--- config.mk ---
export PLATFORM = ihp-sg13g2
export DESIGN_NAME = bounce_gen_flat
export DESIGN_NICKNAME = d
export VERILOG_FILES = /design/src/rtl/bounce_gen_if.sv /design/src/rtl/bounce_gen.sv /design/src/flat_wrapper.sv
export SDC_FILE = /design/constraint.sdc
export NUM_CORES = 1
export LEC_CHECK = 0
export BUFFER_PORTS_ARGS = -buffer_cell sg13g2_buf_2
export CAP_MARGIN = 20
export CORE_ASPECT_RATIO = 1.4
export CORE_MARGIN = 25
export CORE_UTILIZATION = 30
export CTS_BUF_LIST = sg13g2_buf_16
export CTS_CLUSTER_SIZE = 5
export DETAILED_ROUTE_END_ITERATION = 8
export GPL_ROUTABILITY_DRIVEN = 0
export PLACE_DENSITY = 0.57
export SYNTH_ARGS = -nofsm -noshare
export SYNTH_HDL_FRONTEND = slang
export SYNTH_SLANG_ARGS = --single-unit
--- constraint.sdc ---
create_clock -name clk -period 1.8 [get_ports clk]
set_input_delay 0.36 -clock clk [delete_from_list [all_inputs] [get_ports clk]]
set_output_delay 0.36 -clock clk [all_outputs]
set_load 0.01 [all_outputs]
--- src/rtl/bounce_gen_if.sv ---
// Control/status bundle between the frame-tick side and bounce_gen.
interface bounce_gen_if #(
   parameter int W  = 11,
   parameter int SW = 4,
   parameter int CW = 16
);
   logic          tick;
   logic          serve;
   logic          pause;
   logic          stop;
   logic [SW-1:0] spd_x;
   logic [SW-1:0] spd_y;
   logic [W-1:0]  pos_x;
   logic [W-1:0]  pos_y;
   logic          dir_x;
   logic          dir_y;
   logic          hit_x;
   logic          hit_y;
   logic [CW-1:0] bounces;
   logic          running;

   modport master (
      output tick, serve, pause, stop, spd_x, spd_y,
      input  pos_x, pos_y, dir_x, dir_y, hit_x, hit_y, bounces, running
   );

   modport slave (
      input  tick, serve, pause, stop, spd_x, spd_y,
      output pos_x, pos_y, dir_x, dir_y, hit_x, hit_y, bounces, running
   );
endinterface

--- src/rtl/bounce_gen.sv ---
// 2-D bouncing position generator: per-axis programmable speed, clamped
// reflection at the margins, serve/pause/stop control, hit pulses and a
// saturating bounce counter.
module bounce_gen #(
   parameter int W      = 11,
   parameter int XMAX   = 1024,
   parameter int YMAX   = 768,
   parameter int MARGIN = 32,
   parameter int SW     = 4,
   parameter int CW     = 16
) (
   input  logic         clk,
   input  logic         rst,
   bounce_gen_if.slave  bus
);

   typedef enum logic [1:0] {IDLE, RUN, PAUSED} state_t;

   localparam logic [W-1:0]  LOX  = W'(MARGIN);
   localparam logic [W-1:0]  HIX  = W'(XMAX - MARGIN);
   localparam logic [W-1:0]  LOY  = W'(MARGIN);
   localparam logic [W-1:0]  HIY  = W'(YMAX - MARGIN);
   localparam logic [W-1:0]  CX   = W'(XMAX / 2);
   localparam logic [W-1:0]  CY   = W'(YMAX / 2);
   localparam logic [CW-1:0] BMAX = '1;
   localparam bit CFG_OK = (2 * MARGIN < YMAX) && (YMAX <= XMAX) &&
                           (XMAX < 2 ** W) && ((2 ** SW) - 1 < YMAX - 2 * MARGIN);

   state_t        state_q, state_d;
   logic [W-1:0]  pos_x_q, pos_x_d, pos_y_q, pos_y_d;
   logic          dir_x_q, dir_x_d, dir_y_q, dir_y_d;
   logic          hit_x_q, hit_x_d, hit_y_q, hit_y_d;
   logic [CW-1:0] bounces_q, bounces_d;
   logic          running_q, running_d;
   logic [SW-1:0] spd_x_q, spd_x_d, spd_y_q, spd_y_d;
   logic [W+1:0]  nx, ny;
   logic [CW:0]   bsum;

   // One axis step in W+1 bits; returns {hit, new_dir, new_pos}.
   // Reflection clamps to the limit so speeds >1 never overshoot.
   function automatic logic [W+1:0] axis_next(input logic [W-1:0]  pos,
                                              input logic          dir,
                                              input logic [SW-1:0] spd,
                                              input logic [W-1:0]  lo,
                                              input logic [W-1:0]  hi);
      logic [W:0] up, dn, dn_lim;
      up     = {1'b0, pos} + (W+1)'(spd);
      dn     = {1'b0, pos} - (W+1)'(spd);
      dn_lim = {1'b0, lo} + (W+1)'(spd);
      if (dir)
         return (up >= {1'b0, hi}) ? {1'b1, 1'b0, hi} : {1'b0, 1'b1, W'(up)};
      else
         return ({1'b0, pos} <= dn_lim) ? {1'b1, 1'b1, lo} : {1'b0, 1'b0, W'(dn)};
   endfunction

   assign nx = axis_next(pos_x_q, dir_x_q, spd_x_q, LOX, HIX);
   assign ny = axis_next(pos_y_q, dir_y_q, spd_y_q, LOY, HIY);

   // Next-state: stop overrides everything, then per-state serve/pause/step.
   always_comb begin
      state_d = state_q;
      pos_x_d = pos_x_q;
      pos_y_d = pos_y_q;
      dir_x_d = dir_x_q;
      dir_y_d = dir_y_q;
      spd_x_d = spd_x_q;
      spd_y_d = spd_y_q;
      hit_x_d = 1'b0;
      hit_y_d = 1'b0;
      if (bus.stop) begin
         state_d = IDLE;
         pos_x_d = CX;
         pos_y_d = CY;
         dir_x_d = 1'b0;
         dir_y_d = 1'b0;
      end else begin
         case (state_q)
            IDLE: if (bus.serve) begin
               state_d = RUN;
               spd_x_d = (bus.spd_x == '0) ? SW'(1) : bus.spd_x;
               spd_y_d = (bus.spd_y == '0) ? SW'(1) : bus.spd_y;
            end
            RUN: if (bus.pause) begin
               state_d = PAUSED;
            end else if (bus.tick) begin
               {hit_x_d, dir_x_d, pos_x_d} = nx;
               {hit_y_d, dir_y_d, pos_y_d} = ny;
            end
            PAUSED: if (!bus.pause) state_d = RUN;
            default: state_d = IDLE;
         endcase
      end
      // Saturating add of 0..2 reflections; the carry bit flags overflow.
      bsum      = {1'b0, bounces_q} + (CW+1)'(hit_x_d) + (CW+1)'(hit_y_d);
      bounces_d = bsum[CW] ? BMAX : bsum[CW-1:0];
      running_d = (state_d == RUN);
   end

   // State and registered outputs with synchronous reset.
   always_ff @(posedge clk) begin
      if (rst) begin
         state_q   <= IDLE;
         pos_x_q   <= CX;
         pos_y_q   <= CY;
         dir_x_q   <= 1'b0;
         dir_y_q   <= 1'b0;
         hit_x_q   <= 1'b0;
         hit_y_q   <= 1'b0;
         bounces_q <= '0;
         running_q <= 1'b0;
         spd_x_q   <= SW'(1);
         spd_y_q   <= SW'(1);
      end else begin
         state_q   <= state_d;
         pos_x_q   <= pos_x_d;
         pos_y_q   <= pos_y_d;
         dir_x_q   <= dir_x_d;
         dir_y_q   <= dir_y_d;
         hit_x_q   <= hit_x_d;
         hit_y_q   <= hit_y_d;
         bounces_q <= bounces_d;
         running_q <= running_d;
         spd_x_q   <= spd_x_d;
         spd_y_q   <= spd_y_d;
      end
   end

   // Flag an illegal geometry/speed parameter set in simulation.
   always_ff @(posedge clk) begin
      assert (CFG_OK) else $error("bounce_gen: illegal parameter combination");
   end

   assign bus.pos_x   = pos_x_q;
   assign bus.pos_y   = pos_y_q;
   assign bus.dir_x   = dir_x_q;
   assign bus.dir_y   = dir_y_q;
   assign bus.hit_x   = hit_x_q;
   assign bus.hit_y   = hit_y_q;
   assign bus.bounces = bounces_q;
   assign bus.running = running_q;

endmodule
--- src/flat_wrapper.sv ---
// flat-port wrapper written by rule: the top's interface ports become plain ports
module bounce_gen_flat 
#(
   parameter int W      = 11,
   parameter int XMAX   = 1024,
   parameter int YMAX   = 768,
   parameter int MARGIN = 32,
   parameter int SW     = 4,
   parameter int CW     = 16
)
  (clk, rst, bus_tick, bus_serve, bus_pause, bus_stop, bus_spd_x, bus_spd_y, bus_pos_x, bus_pos_y, bus_dir_x, bus_dir_y, bus_hit_x, bus_hit_y, bus_bounces, bus_running);
  bounce_gen_if #(.W(W), .SW(SW), .CW(CW)) bus_i ();
  input  logic clk;
  input  logic rst;
  input wire logic [$bits(bus_i.tick)-1:0] bus_tick;
  input wire logic [$bits(bus_i.serve)-1:0] bus_serve;
  input wire logic [$bits(bus_i.pause)-1:0] bus_pause;
  input wire logic [$bits(bus_i.stop)-1:0] bus_stop;
  input wire logic [$bits(bus_i.spd_x)-1:0] bus_spd_x;
  input wire logic [$bits(bus_i.spd_y)-1:0] bus_spd_y;
  output wire logic [$bits(bus_i.pos_x)-1:0] bus_pos_x;
  output wire logic [$bits(bus_i.pos_y)-1:0] bus_pos_y;
  output wire logic [$bits(bus_i.dir_x)-1:0] bus_dir_x;
  output wire logic [$bits(bus_i.dir_y)-1:0] bus_dir_y;
  output wire logic [$bits(bus_i.hit_x)-1:0] bus_hit_x;
  output wire logic [$bits(bus_i.hit_y)-1:0] bus_hit_y;
  output wire logic [$bits(bus_i.bounces)-1:0] bus_bounces;
  output wire logic [$bits(bus_i.running)-1:0] bus_running;
  assign bus_i.tick = bus_tick;
  assign bus_i.serve = bus_serve;
  assign bus_i.pause = bus_pause;
  assign bus_i.stop = bus_stop;
  assign bus_i.spd_x = bus_spd_x;
  assign bus_i.spd_y = bus_spd_y;
  assign bus_pos_x = bus_i.pos_x;
  assign bus_pos_y = bus_i.pos_y;
  assign bus_dir_x = bus_i.dir_x;
  assign bus_dir_y = bus_i.dir_y;
  assign bus_hit_x = bus_i.hit_x;
  assign bus_hit_y = bus_i.hit_y;
  assign bus_bounces = bus_i.bounces;
  assign bus_running = bus_i.running;
  bounce_gen #(.W(W), .XMAX(XMAX), .YMAX(YMAX), .MARGIN(MARGIN), .SW(SW), .CW(CW)) u_core (.clk(clk), .rst(rst), .bus(bus_i));
endmodule
# After elaboration in Yosys (flattened, before gate mapping)
# Cells that the tools add are included.
dict set report totals {
  out_inout_bits 43
  reg_bits 53
}
dict set report classes {
  muxes 22
  addsub 8
  n_reduce_logical 6
  order_cmp 4
  n_bitwise 2
  n_eq_ne 3
}
# operator count
set op_table {}
lappend op_table {{$mux W13} 6}
lappend op_table {{$add A11 B4 Y12} 2}
lappend op_table {{$ge A12 B10 Y1 const B} 2}
lappend op_table {{$le A11 B12 Y1} 2}
lappend op_table {{$sub A11 B4 Y11} 2}
lappend op_table {{$add A16 B1 Y17} 1}
lappend op_table {{$add A17 B1 Y17} 1}
lappend op_table {{$mux W16} 1}
lappend op_table {{$add A6 B4 Y7 const A} 2}
lappend op_table {{$logic_not A4 Y1} 2}
lappend op_table {{$mux W1} 8}
lappend op_table {{$mux W2} 4}
lappend op_table {{$mux W4} 2}
lappend op_table {{$pmux W2 S3} 1}
lappend op_table {{$reduce_and A3 Y1} 2}
lappend op_table {{$eq A2 B1 Y1 const B} 2}
lappend op_table {{$eq A2 B2 Y1 const B} 1}
lappend op_table {{$logic_not A2 Y1} 1}
lappend op_table {{$not A1 Y1} 2}
lappend op_table {{$reduce_or A2 Y1} 1}

# Longest topological paths before layout
# Gate-level depths: netlist (run 1).
dict set report logic_depth {
  ltp_word 11
  mapped_depth 16
}

# Worst setup path before layout (run 1)
# Ideal clock, no wire load.
dict set report synth_path {
  path_kind {register to register}
  startpoint {register u_core.pos_x_q[0], in the netlist u_core.bus.pos_x[0]}
  endpoint {register u_core.bounces_q[0], in the netlist u_core.bus.bounces[0]}
  required_ps 1672
  setup_ps 128
  stages_incl_launch_ff 17
  path_slack_ps -47
  arrival_time_ps 1719
  path_cell_list {dfrbpq_1 -> buf_8 -> a22oi_1 -> buf_2 -> o21ai_1 -> a221oi_1 -> nor3_2 -> nand3b_1 -> buf_2 -> nand3_1 -> buf_4 -> a22oi_1 -> buf_4 -> or3_1 -> buf_8 -> buf_8 -> o21ai_1}
}
dict set report synth_via {
  elab_chain_cells 11
  elab_cells_between_ends 13
  cone_classes {add/sub (3); order compare (2); mux (8)}
}
# element line
set synth_lines {}
lappend synth_lines {{start, declared} bounce_gen.sv:30} ;# logic [W-1:0] pos_x_q, pos_x_d, pos_y_q, pos_y_d;
lappend synth_lines {{start signal, assigned} bounce_gen.sv:115} ;# pos_x_q <= pos_x_d;
lappend synth_lines {{$add A11 B4 Y12} bounce_gen.sv:47} ;# up = {1'b0, pos} + (W+1)'(spd);
lappend synth_lines {{$ge A12 B10 Y1} bounce_gen.sv:51} ;# return (up >= {1'b0, hi}) ? {1'b1, 1'b0, hi} : {1'b0, 1'b1, W'(up)};
lappend synth_lines {{$mux W13} bounce_gen.sv:51}
lappend synth_lines {{$mux W13 (*)} bounce_gen.sv:50} ;# if (dir)
lappend synth_lines {{$mux W1 (*)} bounce_gen.sv:85} ;# end else if (bus.tick) begin
lappend synth_lines {{$mux W1 (*)} bounce_gen.sv:83} ;# RUN: if (bus.pause) begin
lappend synth_lines {{$mux W1 (*)} bounce_gen.sv:77} ;# case (state_q)
lappend synth_lines {{$mux W1 (*)} bounce_gen.sv:70} ;# if (bus.stop) begin
lappend synth_lines {{$add A16 B1 Y17 (*)} bounce_gen.sv:94} ;# bsum = {1'b0, bounces_q} + (CW+1)'(hit_x_d) + (CW+1)'(hit_y_d);
lappend synth_lines {{$add A17 B1 Y17 (*)} bounce_gen.sv:94}
lappend synth_lines {{$mux W16 (*)} bounce_gen.sv:95} ;# bounces_d = bsum[CW] ? BMAX : bsum[CW-1:0];
lappend synth_lines {{end signal, assigned} bounce_gen.sv:121} ;# bounces_q <= bounces_d;
lappend synth_lines {{end, declared} bounce_gen.sv:33} ;# logic [CW-1:0] bounces_q, bounces_d;
# Mark *: on every way between the ends. The rest lies on a longest branch, timed or not.
# A chain may end at the register's enable or synchronous reset.

# Final worst setup path (run 1)
dict set report layout_path {
  startpoint {register u_core.pos_x_q[1], in the netlist u_core.bus.pos_x[1]}
  endpoint {register u_core.bounces_q[7], in the netlist u_core.bus.bounces[7]}
}
# Same word-level chain as after synthesis.

==> impl_metrics.yaml, run 1 <==
run_status:
  status: "finished, final reports clean"
finish:
  multi_input_area_mm2: 0.00418
  area_growth_pct: 23.5
  regArea_mm2: 0.00256
  layout-drive-gt1-share: 0.131
  final_cell_mix: "90 x buf_1, 65 x buf_2, 56 x a21oi_1"
  diodes: 0
  design_area_mm2: 0.00907
  fin_cells: 732
  fillers: 1630
  finalNetCount: 741
  mostFrequentLayoutCell: "buf_1"
power:
  clkPwrFrac: 0.381
  p_per_area_mw_per_mm2: 321
  p_total_mw: 2.91
  switching_share: 0.175
  intPower_mw: 2.40
  comb_power_share: 0.073
  p_leak_nw: 948
  switchingPower_mw: 0.508
  pwr-share-seq: 0.546
  vdd_ir_drop_max_mv: 5.51
sta:
  worst_pin_slew_ps: 410
  fin_crit_sh: 0.993
  slew_violations: 0
  min_period_ps: 1790
  drv_fanout: 0
  rsz0062_at_grt: "true"
  fin_skew_ps: 6.13
  hold_violations: 0
  setup_violations: 0
  timing.final.ws_setup_ps: 11.7
  max_freq_mhz: 559
  slew_headroom: 0.836
grt:
  grtUsageTotal: 0.0539
  antenna_found_initial: 0
  grt_pass1_vias: 4127
  grt_overflow: 0
  grt_pass1_wl_um: 26700
  grt_max_degree: 9
worst_setup_path:
  cp_top_family: "simple AND/OR/NAND/NOR gates"
  crit_path_top_delay_cell: "a221oi_1"
  critical_path.max_stage_delay_ps: 220
  crit_path_max_fanout: 6
  arrival_ps: 1820
  crit_type: "register to register"
  crit_top_cell: "buf_8"
  crit_path_cell_trace: "buf_8, nor2_2, o21ai_1, a221oi_1, nor3_2, nand3b_1, buf_8, nand3_1, a22oi_1, or3_1, buf_8, nand4_1"
  required_ps: 1830
  cp-end-kind: "register"
  setup.worst_path.start_class: "register"
  path_buf_inv: 3
placed_design:
  portBuffers: 56
  place_inst: 700
  dp_hpwl_um: 13900
  pre_cts_slack_ps: -157
  placement.cell_area_mm2: 0.00838
floorplan:
  fp.dieH_um: 235
  die_x_um: 182
  dieArea_mm2: 0.0428
  core_mm2: 0.0239
  start_util: 0.308
  ios: 57
  nWellTaps: 0
  num_rows: 48
drt:
  dr.pass1.iters: 4
  drtIter0Drc: 208
  vias: 4297
  viasPerCell: 5.87
  drc: 0
  wl_um: 17300
  postRouteAntennaNets: 0
  wl_per_cell_um: 23.7
synth:
  synth_top_area_frac: 0.347
  syn_inst: 556
  ys_warn_count: 1
  synth_top_area_cell: "dfrbpq_1"
  synth_flop_cell: "dfrbpq_1"
  syn_area_mm2: 0.00734
  seq_area_frac_synth: 0.347
  synth_cell_types: 34
  syn_avg_cell_area_um2: 13.2
  ys_ff_latch: 52
  synth_area_leaders: "dfrbpq_1 35%, a21oi_1 7.0%, o21ai_1 5.4%, nor2_1 5.3%, nand2_1 4.9%"
cts:
  numClockSinks: 52
  root_buffer: "buf_16"
  cts_max_level: 3
  clk_latency_ps: 170
  cts_buffer_depth: 2
  tritoncts: "built"
  cts_buffers: 9
  clk_pin_slew_ps: 30
flow_run:
  drv_cap: 0
hold_path:
  hold_class: "register to register"
## sequential cells by signal, summed over array words and instances, names as in the netlist, 4 cells and up
register            count
u_core.bus.pos_x       11
u_core.spd_x_q          4
u_core.bus.bounces     16
u_core.spd_y_q          4
u_core.bus.pos_y       11
## cell families (layout without fill, tap and decap cells)
family,Yosys count,count (layout),synth area share
compound gates,136,136,0.187
simple gates,272,272,0.336
mux,3,3,0.0101
xor+xnor,14,14,0.0277
other cells,1,52,0.000989
buf+inv,78,203,0.0917
flops,52,52,0.347
## cells in the mapped netlist, types with 14 or more instances
| library cell | n |
|---|---|
| nor3_1 | 15 |
| dfrbpq_1 | 52 |
| a221oi_1 | 14 |
| inv_1 | 27 |
| nand2b_1 | 28 |
| buf_1 | 31 |
| a21oi_1 | 57 |
| nand4_1 | 14 |
| nand3_1 | 25 |
| nor2b_1 | 22 |
| nor2_1 | 54 |
| o21ai_1 | 44 |
| nand2_1 | 50 |
## per-stage QoR
step	hold WS, ps	util	TNS (ps)
floorplan	304	-	0
global placement	311	0.351	-2650
detailed placement	319	0.351	-1760
CTS	325	0.373	-1.56
global route	336	0.380	-1830
finish	324	0.380	0
## worst reg2reg max path, stage by stage (launching register included)
cell and delay, ps:
dfrbpq_2 210, buf_8 90, nor2_2 100, o21ai_1 110
a221oi_1 220, nor3_2 70, nand3b_1 70, buf_8 90
nand3_1 120, a22oi_1 190, or3_1 190, buf_8 110
nand4_1 100
## power by group through the flow
stage	combinational, mW	sequential [mW]	clock (mW)
6_report	0.213	1.59	1.11
3_5_place_dp	0.204	1.60	0
4_1_cts	0.207	1.59	1.13
5_1_grt	0.239	1.59	1.18
3_3_place_gp	0.201	1.60	0
2_1_floorplan	0.149	1.59	0
## final timing paths
kind | startpoint | endpoint | slack [ps] | cells after the start
hold / removal | u_core.bus.pos_y[10] | u_core.bus.pos_y[10] | 320 | 2
setup reg to reg | u_core.bus.pos_x[1] | u_core.bus.bounces[7] | 10 | 12
setup / recovery | u_core.bus.pos_x[1] | u_core.bus.bounces[7] | 10 | 12
hold reg to reg | u_core.bus.pos_y[10] | u_core.bus.pos_y[10] | 320 | 2
## routing by layer
metal	global-route usage	wire length [um]	vias up	part of all wire
Metal3	0.0786	7110	115	0.41
Metal4	0.000840	568	7	0.033
Metal2	0.144	9620	1907	0.56
Metal1	-	-	2268	-
Metal5	0	14	-	0.00081
## area by class of cell
cell class | instances | area share
repair buffers | 160 | 0.150
inverters | 27 | 0.0162
clock buffers | 9 | 0.0450
clock inverters | 7 | 0.00420
tie cells | 52 | 0.0416
flip-flops and latches | 52 | 0.282
multi-input cells | 425 | 0.461
## timing repair
action | 4_1_cts | 5_1_grt
setup buffers | 4 | 13
resized for setup | 7 | 15
endpoints found under the setup margin | 12 | 19
hold buffers | 0 | 0
pin swaps | 7 | 27
Note: power is estimated with default switching activity, not from simulation.
==> run 2, diff against run 1 <==
--- a/config.mk
+++ b/config.mk
@@ -15,6 +15,7 @@
 export DETAILED_ROUTE_END_ITERATION = 8
 export GPL_ROUTABILITY_DRIVEN = 0
 export PLACE_DENSITY = 0.57
+export REMOVE_ABC_BUFFERS = 1
 export SYNTH_ARGS = -nofsm -noshare
 export SYNTH_HDL_FRONTEND = slang
 export SYNTH_SLANG_ARGS = --single-unit
==> impl_metrics.yaml, run 2 (same netlist as run 1, synthesis figures left out) <==
grt:
  grt_pass1_wl_um: 27800
  grt_max_degree: 9
  grt_overflow: 0
  grt_pass1_vias: 4301
  grtUsageTotal: 0.0559
  antenna_found_initial: 0
power:
  vdd_ir_drop_max_mv: 7.21
  p_total_mw: 2.90
  p_per_area_mw_per_mm2: 317
  p_leak_nw: 954
finish:
  finalNetCount: 759
  diodes: 0
  fillers: 1584
  mostFrequentLayoutCell: "buf_1"
  largest_register_ff_count: 16
  design_area_mm2: 0.00913
  final_cell_mix: "103 x buf_1, 71 x buf_2, 54 x a21oi_1, 54 x nor2_1, 52 x tiehi"
  layout-drive-gt1-share: 0.133
  area_growth_pct: 24.4
  fin_util: 0.383
drt:
  dr.pass1.iters: 4
  drc: 0
  vias: 4430
  drtIter0Drc: 276
  wl_um: 17700
  viasPerCell: 5.93
  postRouteAntennaNets: 0
  wl_per_cell_um: 23.7
floorplan:
  nWellTaps: 0
  num_rows: 48
  fp.dieH_um: 235
  core_mm2: 0.0239
  dieArea_mm2: 0.0428
  start_util: 0.308
  die_x_um: 182
  ios: 57
placed_design:
  placement.cell_area_mm2: 0.00840
  dp_hpwl_um: 14000
  portBuffers: 56
run_status:
  status: "finished, violations left"
  failed_checks: "negative setup slack"
sta:
  fin_skew_ps: 4.46
  fin_crit_sh: 1.02
  max_freq_mhz: 547
  worst_pin_slew_ps: 451
  rsz0062_at_grt: "true"
  drv_fanout: 0
  min_period_ps: 1830
  hold_ws_ps: 296
  hold_violations: 0
  timing.final.ws_setup_ps: -27.7
  slew_headroom: 0.820
  slew_violations: 0
  setup_violations: 5
cts:
  cts_buffers: 9
  cts_max_level: 3
  clk_pin_slew_ps: 30
  numClockSinks: 52
  tritoncts: "built"
  cts_buffer_depth: 2
  clk_latency_ps: 170
  root_buffer: "buf_16"
worst_setup_path:
  crit_path_cell_trace: "a22oi_1, buf_2, o21ai_1, a221oi_1, nor3_2, nand3b_1, buf_8, nand3_1, buf_2, a22oi_1, buf_2, or4_1, nand4_1"
  regToRegSetupSlack_ps: -30
  setup.worst_path.start_class: "register"
  cp-end-kind: "register"
  crit_top_cell: "buf_2"
  crit_path_top_delay_cell: "a221oi_1"
  path_buf_inv: 4
  crit_path_max_fanout: 7
  critical_path.max_stage_delay_ps: 210
  arrival_ps: 1860
  cp_top_family: "compound AO/OA/AOI/OAI gates"
  required_ps: 1830
  crit_type: "register to register"
hold_path:
  hold_class: "register to register"
flow_run:
  drv_cap: 0
-- run 2: per-stage QoR --
stage | worst slack, ps | std cells | setup TNS (ps)
global route | -171 | 747 | -2470
global placement | -46.6 | 705 | -259
CTS | -0.463 | 735 | -0.463
detailed placement | -61.5 | 705 | -482
floorplan | -254 | 556 | -3950
finish | -27.7 | 747 | -77.6
-- run 2: final timing paths --
kind / start / end / cells past startpoint
setup reg to reg: u_core.bus.pos_x[0] / u_core.bus.bounces[7] / 13
hold reg to reg: u_core.bus.pos_y[5] / u_core.bus.pos_y[5] / 2
setup / recovery: u_core.bus.pos_x[0] / u_core.bus.bounces[7] / 13
hold / removal: u_core.bus.pos_y[5] / u_core.bus.pos_y[5] / 2
-- run 2: final cells by class --
class,instances,area (um2),area share
repair buffers,178,1470,0.161
tie cells,52,377,0.0413
clock inverters,4,21.8,0.00238
flip-flops and latches,52,2550,0.280
inverters,27,147,0.0161
clock buffers,9,408,0.0447
multi-input cells,425,4160,0.455
-- run 2: tightest hold or removal path: stages (launching register included) --
cell      delay, ps
dfrbpq_1        170
inv_1            40
a21oi_1          50
-- run 2: where the power goes --
part           switching (mW)  internal, mW
Sequential             0.0120          1.57
Clock                   0.361         0.733
Combinational           0.128        0.0855
-- run 2: routing by layer --
| layer | wire (um) | vias to the layer above | global-route usage |
|---|---|---|---|
| Metal5 | 0 | - | 0 |
| Metal1 | - | 2294 | - |
| Metal3 | 7060 | 163 | 0.0757 |
| Metal4 | 948 | 0 | 0.00231 |
| Metal2 | 9710 | 1973 | 0.155 |
-- run 2: timing repair --
action,4_1_cts,5_1_grt
resized for setup,6,14
hold buffers,0,0
endpoints found under the setup margin,14,25
setup buffers,17,13
pin swaps,7,21
==> run 3, diff against run 2 <==
--- a/config.mk
+++ b/config.mk
@@ -7,7 +7,7 @@
 export LEC_CHECK = 0
 export BUFFER_PORTS_ARGS = -buffer_cell sg13g2_buf_2
 export CAP_MARGIN = 20
-export CORE_ASPECT_RATIO = 1.4
+export CORE_ASPECT_RATIO = 1.5
 export CORE_MARGIN = 25
 export CORE_UTILIZATION = 30
 export CTS_BUF_LIST = sg13g2_buf_16
==> impl_metrics.yaml, run 3 (same netlist as run 1, synthesis figures left out) <==
sta:
  worst_pin_slew_ps: 394
  max_freq_mhz: 562
  slew_violations: 0
  setup_tns_ps: 0
  hold_ws_ps: 314
  rsz0062_at_grt: "true"
  min_period_ps: 1780
  drv_fanout: 0
  fin_crit_sh: 0.989
  fin_skew_ps: 5.01
  setup_violations: 0
  hold_violations: 0
  slew_headroom: 0.843
cts:
  cts_max_level: 3
  cts_buffer_depth: 2
  clk_pin_slew_ps: 20
  holdBufCountCts: 0
  clk_latency_ps: 170
  cts_buffers: 9
  tritoncts: "built"
  root_buffer: "buf_16"
  numClockSinks: 52
power:
  p_total_mw: 2.89
  p_leak_nw: 964
  p_per_area_mw_per_mm2: 319
  vdd_ir_drop_max_mv: 9.69
finish:
  fin_cells: 733
  diodes: 0
  largest_register_ff_count: 16
  fillers: 1610
  finalNetCount: 745
  final_cell_mix: "97 x buf_1, 63 x buf_2, 54 x nor2_1"
  layout-drive-gt1-share: 0.139
  mostFrequentLayoutCell: "buf_1"
  area_growth_pct: 23.5
worst_setup_path:
  cp-end-kind: "register"
  arrival_ps: 1820
  cp_top_family: "compound AO/OA/AOI/OAI gates"
  setup.worst_path.start_class: "register"
  path_buf_inv: 3
  crit_path_max_fanout: 8
  crit_path_top_delay_cell: "a221oi_1"
  crit_type: "register to register"
  required_ps: 1840
  critical_path.max_stage_delay_ps: 210
  crit_path_cell_trace: "a22oi_1, o21ai_1, a21o_1, a221oi_1, or2_1, nand3_1, buf_2, a22oi_1, buf_4, buf_1, nand3_1, nand4_1"
drt:
  drtIter0Drc: 207
  postRouteAntennaNets: 0
  drc: 0
  viasPerCell: 5.99
  wl_per_cell_um: 24.0
  routed-wl-metal3_um: 6890
  metal2_length_um: 9840
  metal4WireLength_um: 874
  wl_um: 17600
  vias: 4388
  dr.pass1.iters: 4
floorplan:
  num_rows: 50
  dieArea_mm2: 0.0429
  start_util: 0.305
  ios: 57
  fp.dieH_um: 242
  nWellTaps: 0
  core_mm2: 0.0240
  die_x_um: 178
grt:
  grt_pass1_wl_um: 27400
  grtUsageTotal: 0.0557
  grt_pass1_vias: 4273
  grt_overflow: 0
  antenna_found_initial: 0
  grt_max_degree: 9
hold_path:
  hold_class: "register to register"
flow_run:
  drv_cap: 0
run_status:
  status: "finished, final reports clean"
placed_design:
  dp_hpwl_um: 14300
  portBuffers: 56
  place_inst: 707
## run 3: cell count changes in the layout (fill, tap and decap cells not counted), moves of 2 or more
| cell | delta |
|---|---|
| buf_1 | -6 |
| a21oi_2 | +2 |
| buf_2 | -8 |
| a21oi_1 | -2 |
| dfrbpq_2 | +5 |
| dfrbpq_1 | -5 |
## run 3: timing repair
action,in CTS,in global routing
hold endpoints to repair,0,0
endpoints found under the setup margin,12,24
setup buffers,4,10
pin swaps,5,19
gates resized for setup,1,30
## run 3: final timing paths
path	depth (start not counted)	slack, ps	endpoint	from
max	12	20	u_core.bus.bounces[5]	u_core.bus.pos_y[1]
min	2	310	u_core.bus.pos_y[10]	u_core.bus.pos_y[10]
max reg2reg	12	20	u_core.bus.bounces[5]	u_core.bus.pos_y[1]
min reg2reg	2	310	u_core.bus.pos_y[10]	u_core.bus.pos_y[10]
## run 3: power breakdown
| part | internal, mW | total, mW | switching (mW) |
|---|---|---|---|
| Clock | 0.733 | 1.09 | 0.353 |
| Sequential | 1.58 | 1.59 | 0.0120 |
| Combinational | 0.0843 | 0.215 | 0.131 |
## run 3: cell type report
type	count	area, um2	share of cell area
Inverter	27	149	0.0164
Timing Repair Buffer	164	1350	0.149
Clock inverter	4	21.8	0.00240
Multi-Input combinational cell	425	4190	0.462
Sequential cell	52	2560	0.283
Clock buffer	9	408	0.0451
Tie cell	52	377	0.0416
## run 3: layer usage
| metal | global-route usage | share of wire | up-vias |
|---|---|---|---|
| Metal1 | - | - | 2272 |
| Metal4 | 0.00146 | 0.050 | 2 |
| Metal2 | 0.151 | 0.56 | 1974 |
| Metal5 | 0 | 0.00074 | - |
| Metal3 | 0.0785 | 0.39 | 140 |
## run 3: worst reg2reg max path: cells and delay by family, from the launching register on
family          cells  stage delay (ps)
compound gates      5              700
simple gates        4              420
buf+inv             3              340
flops               1              200
## run 3: stage by stage
step	area (um2)	utilization	setup slack, ps
final	9060	0.377	19.1
after global routing	9060	0.377	-97.5
after CTS	8880	0.369	4.11
after detailed placement	8400	0.350	-63.6
after global placement	8400	0.350	-19.0
after floorplan	7180	-	-254
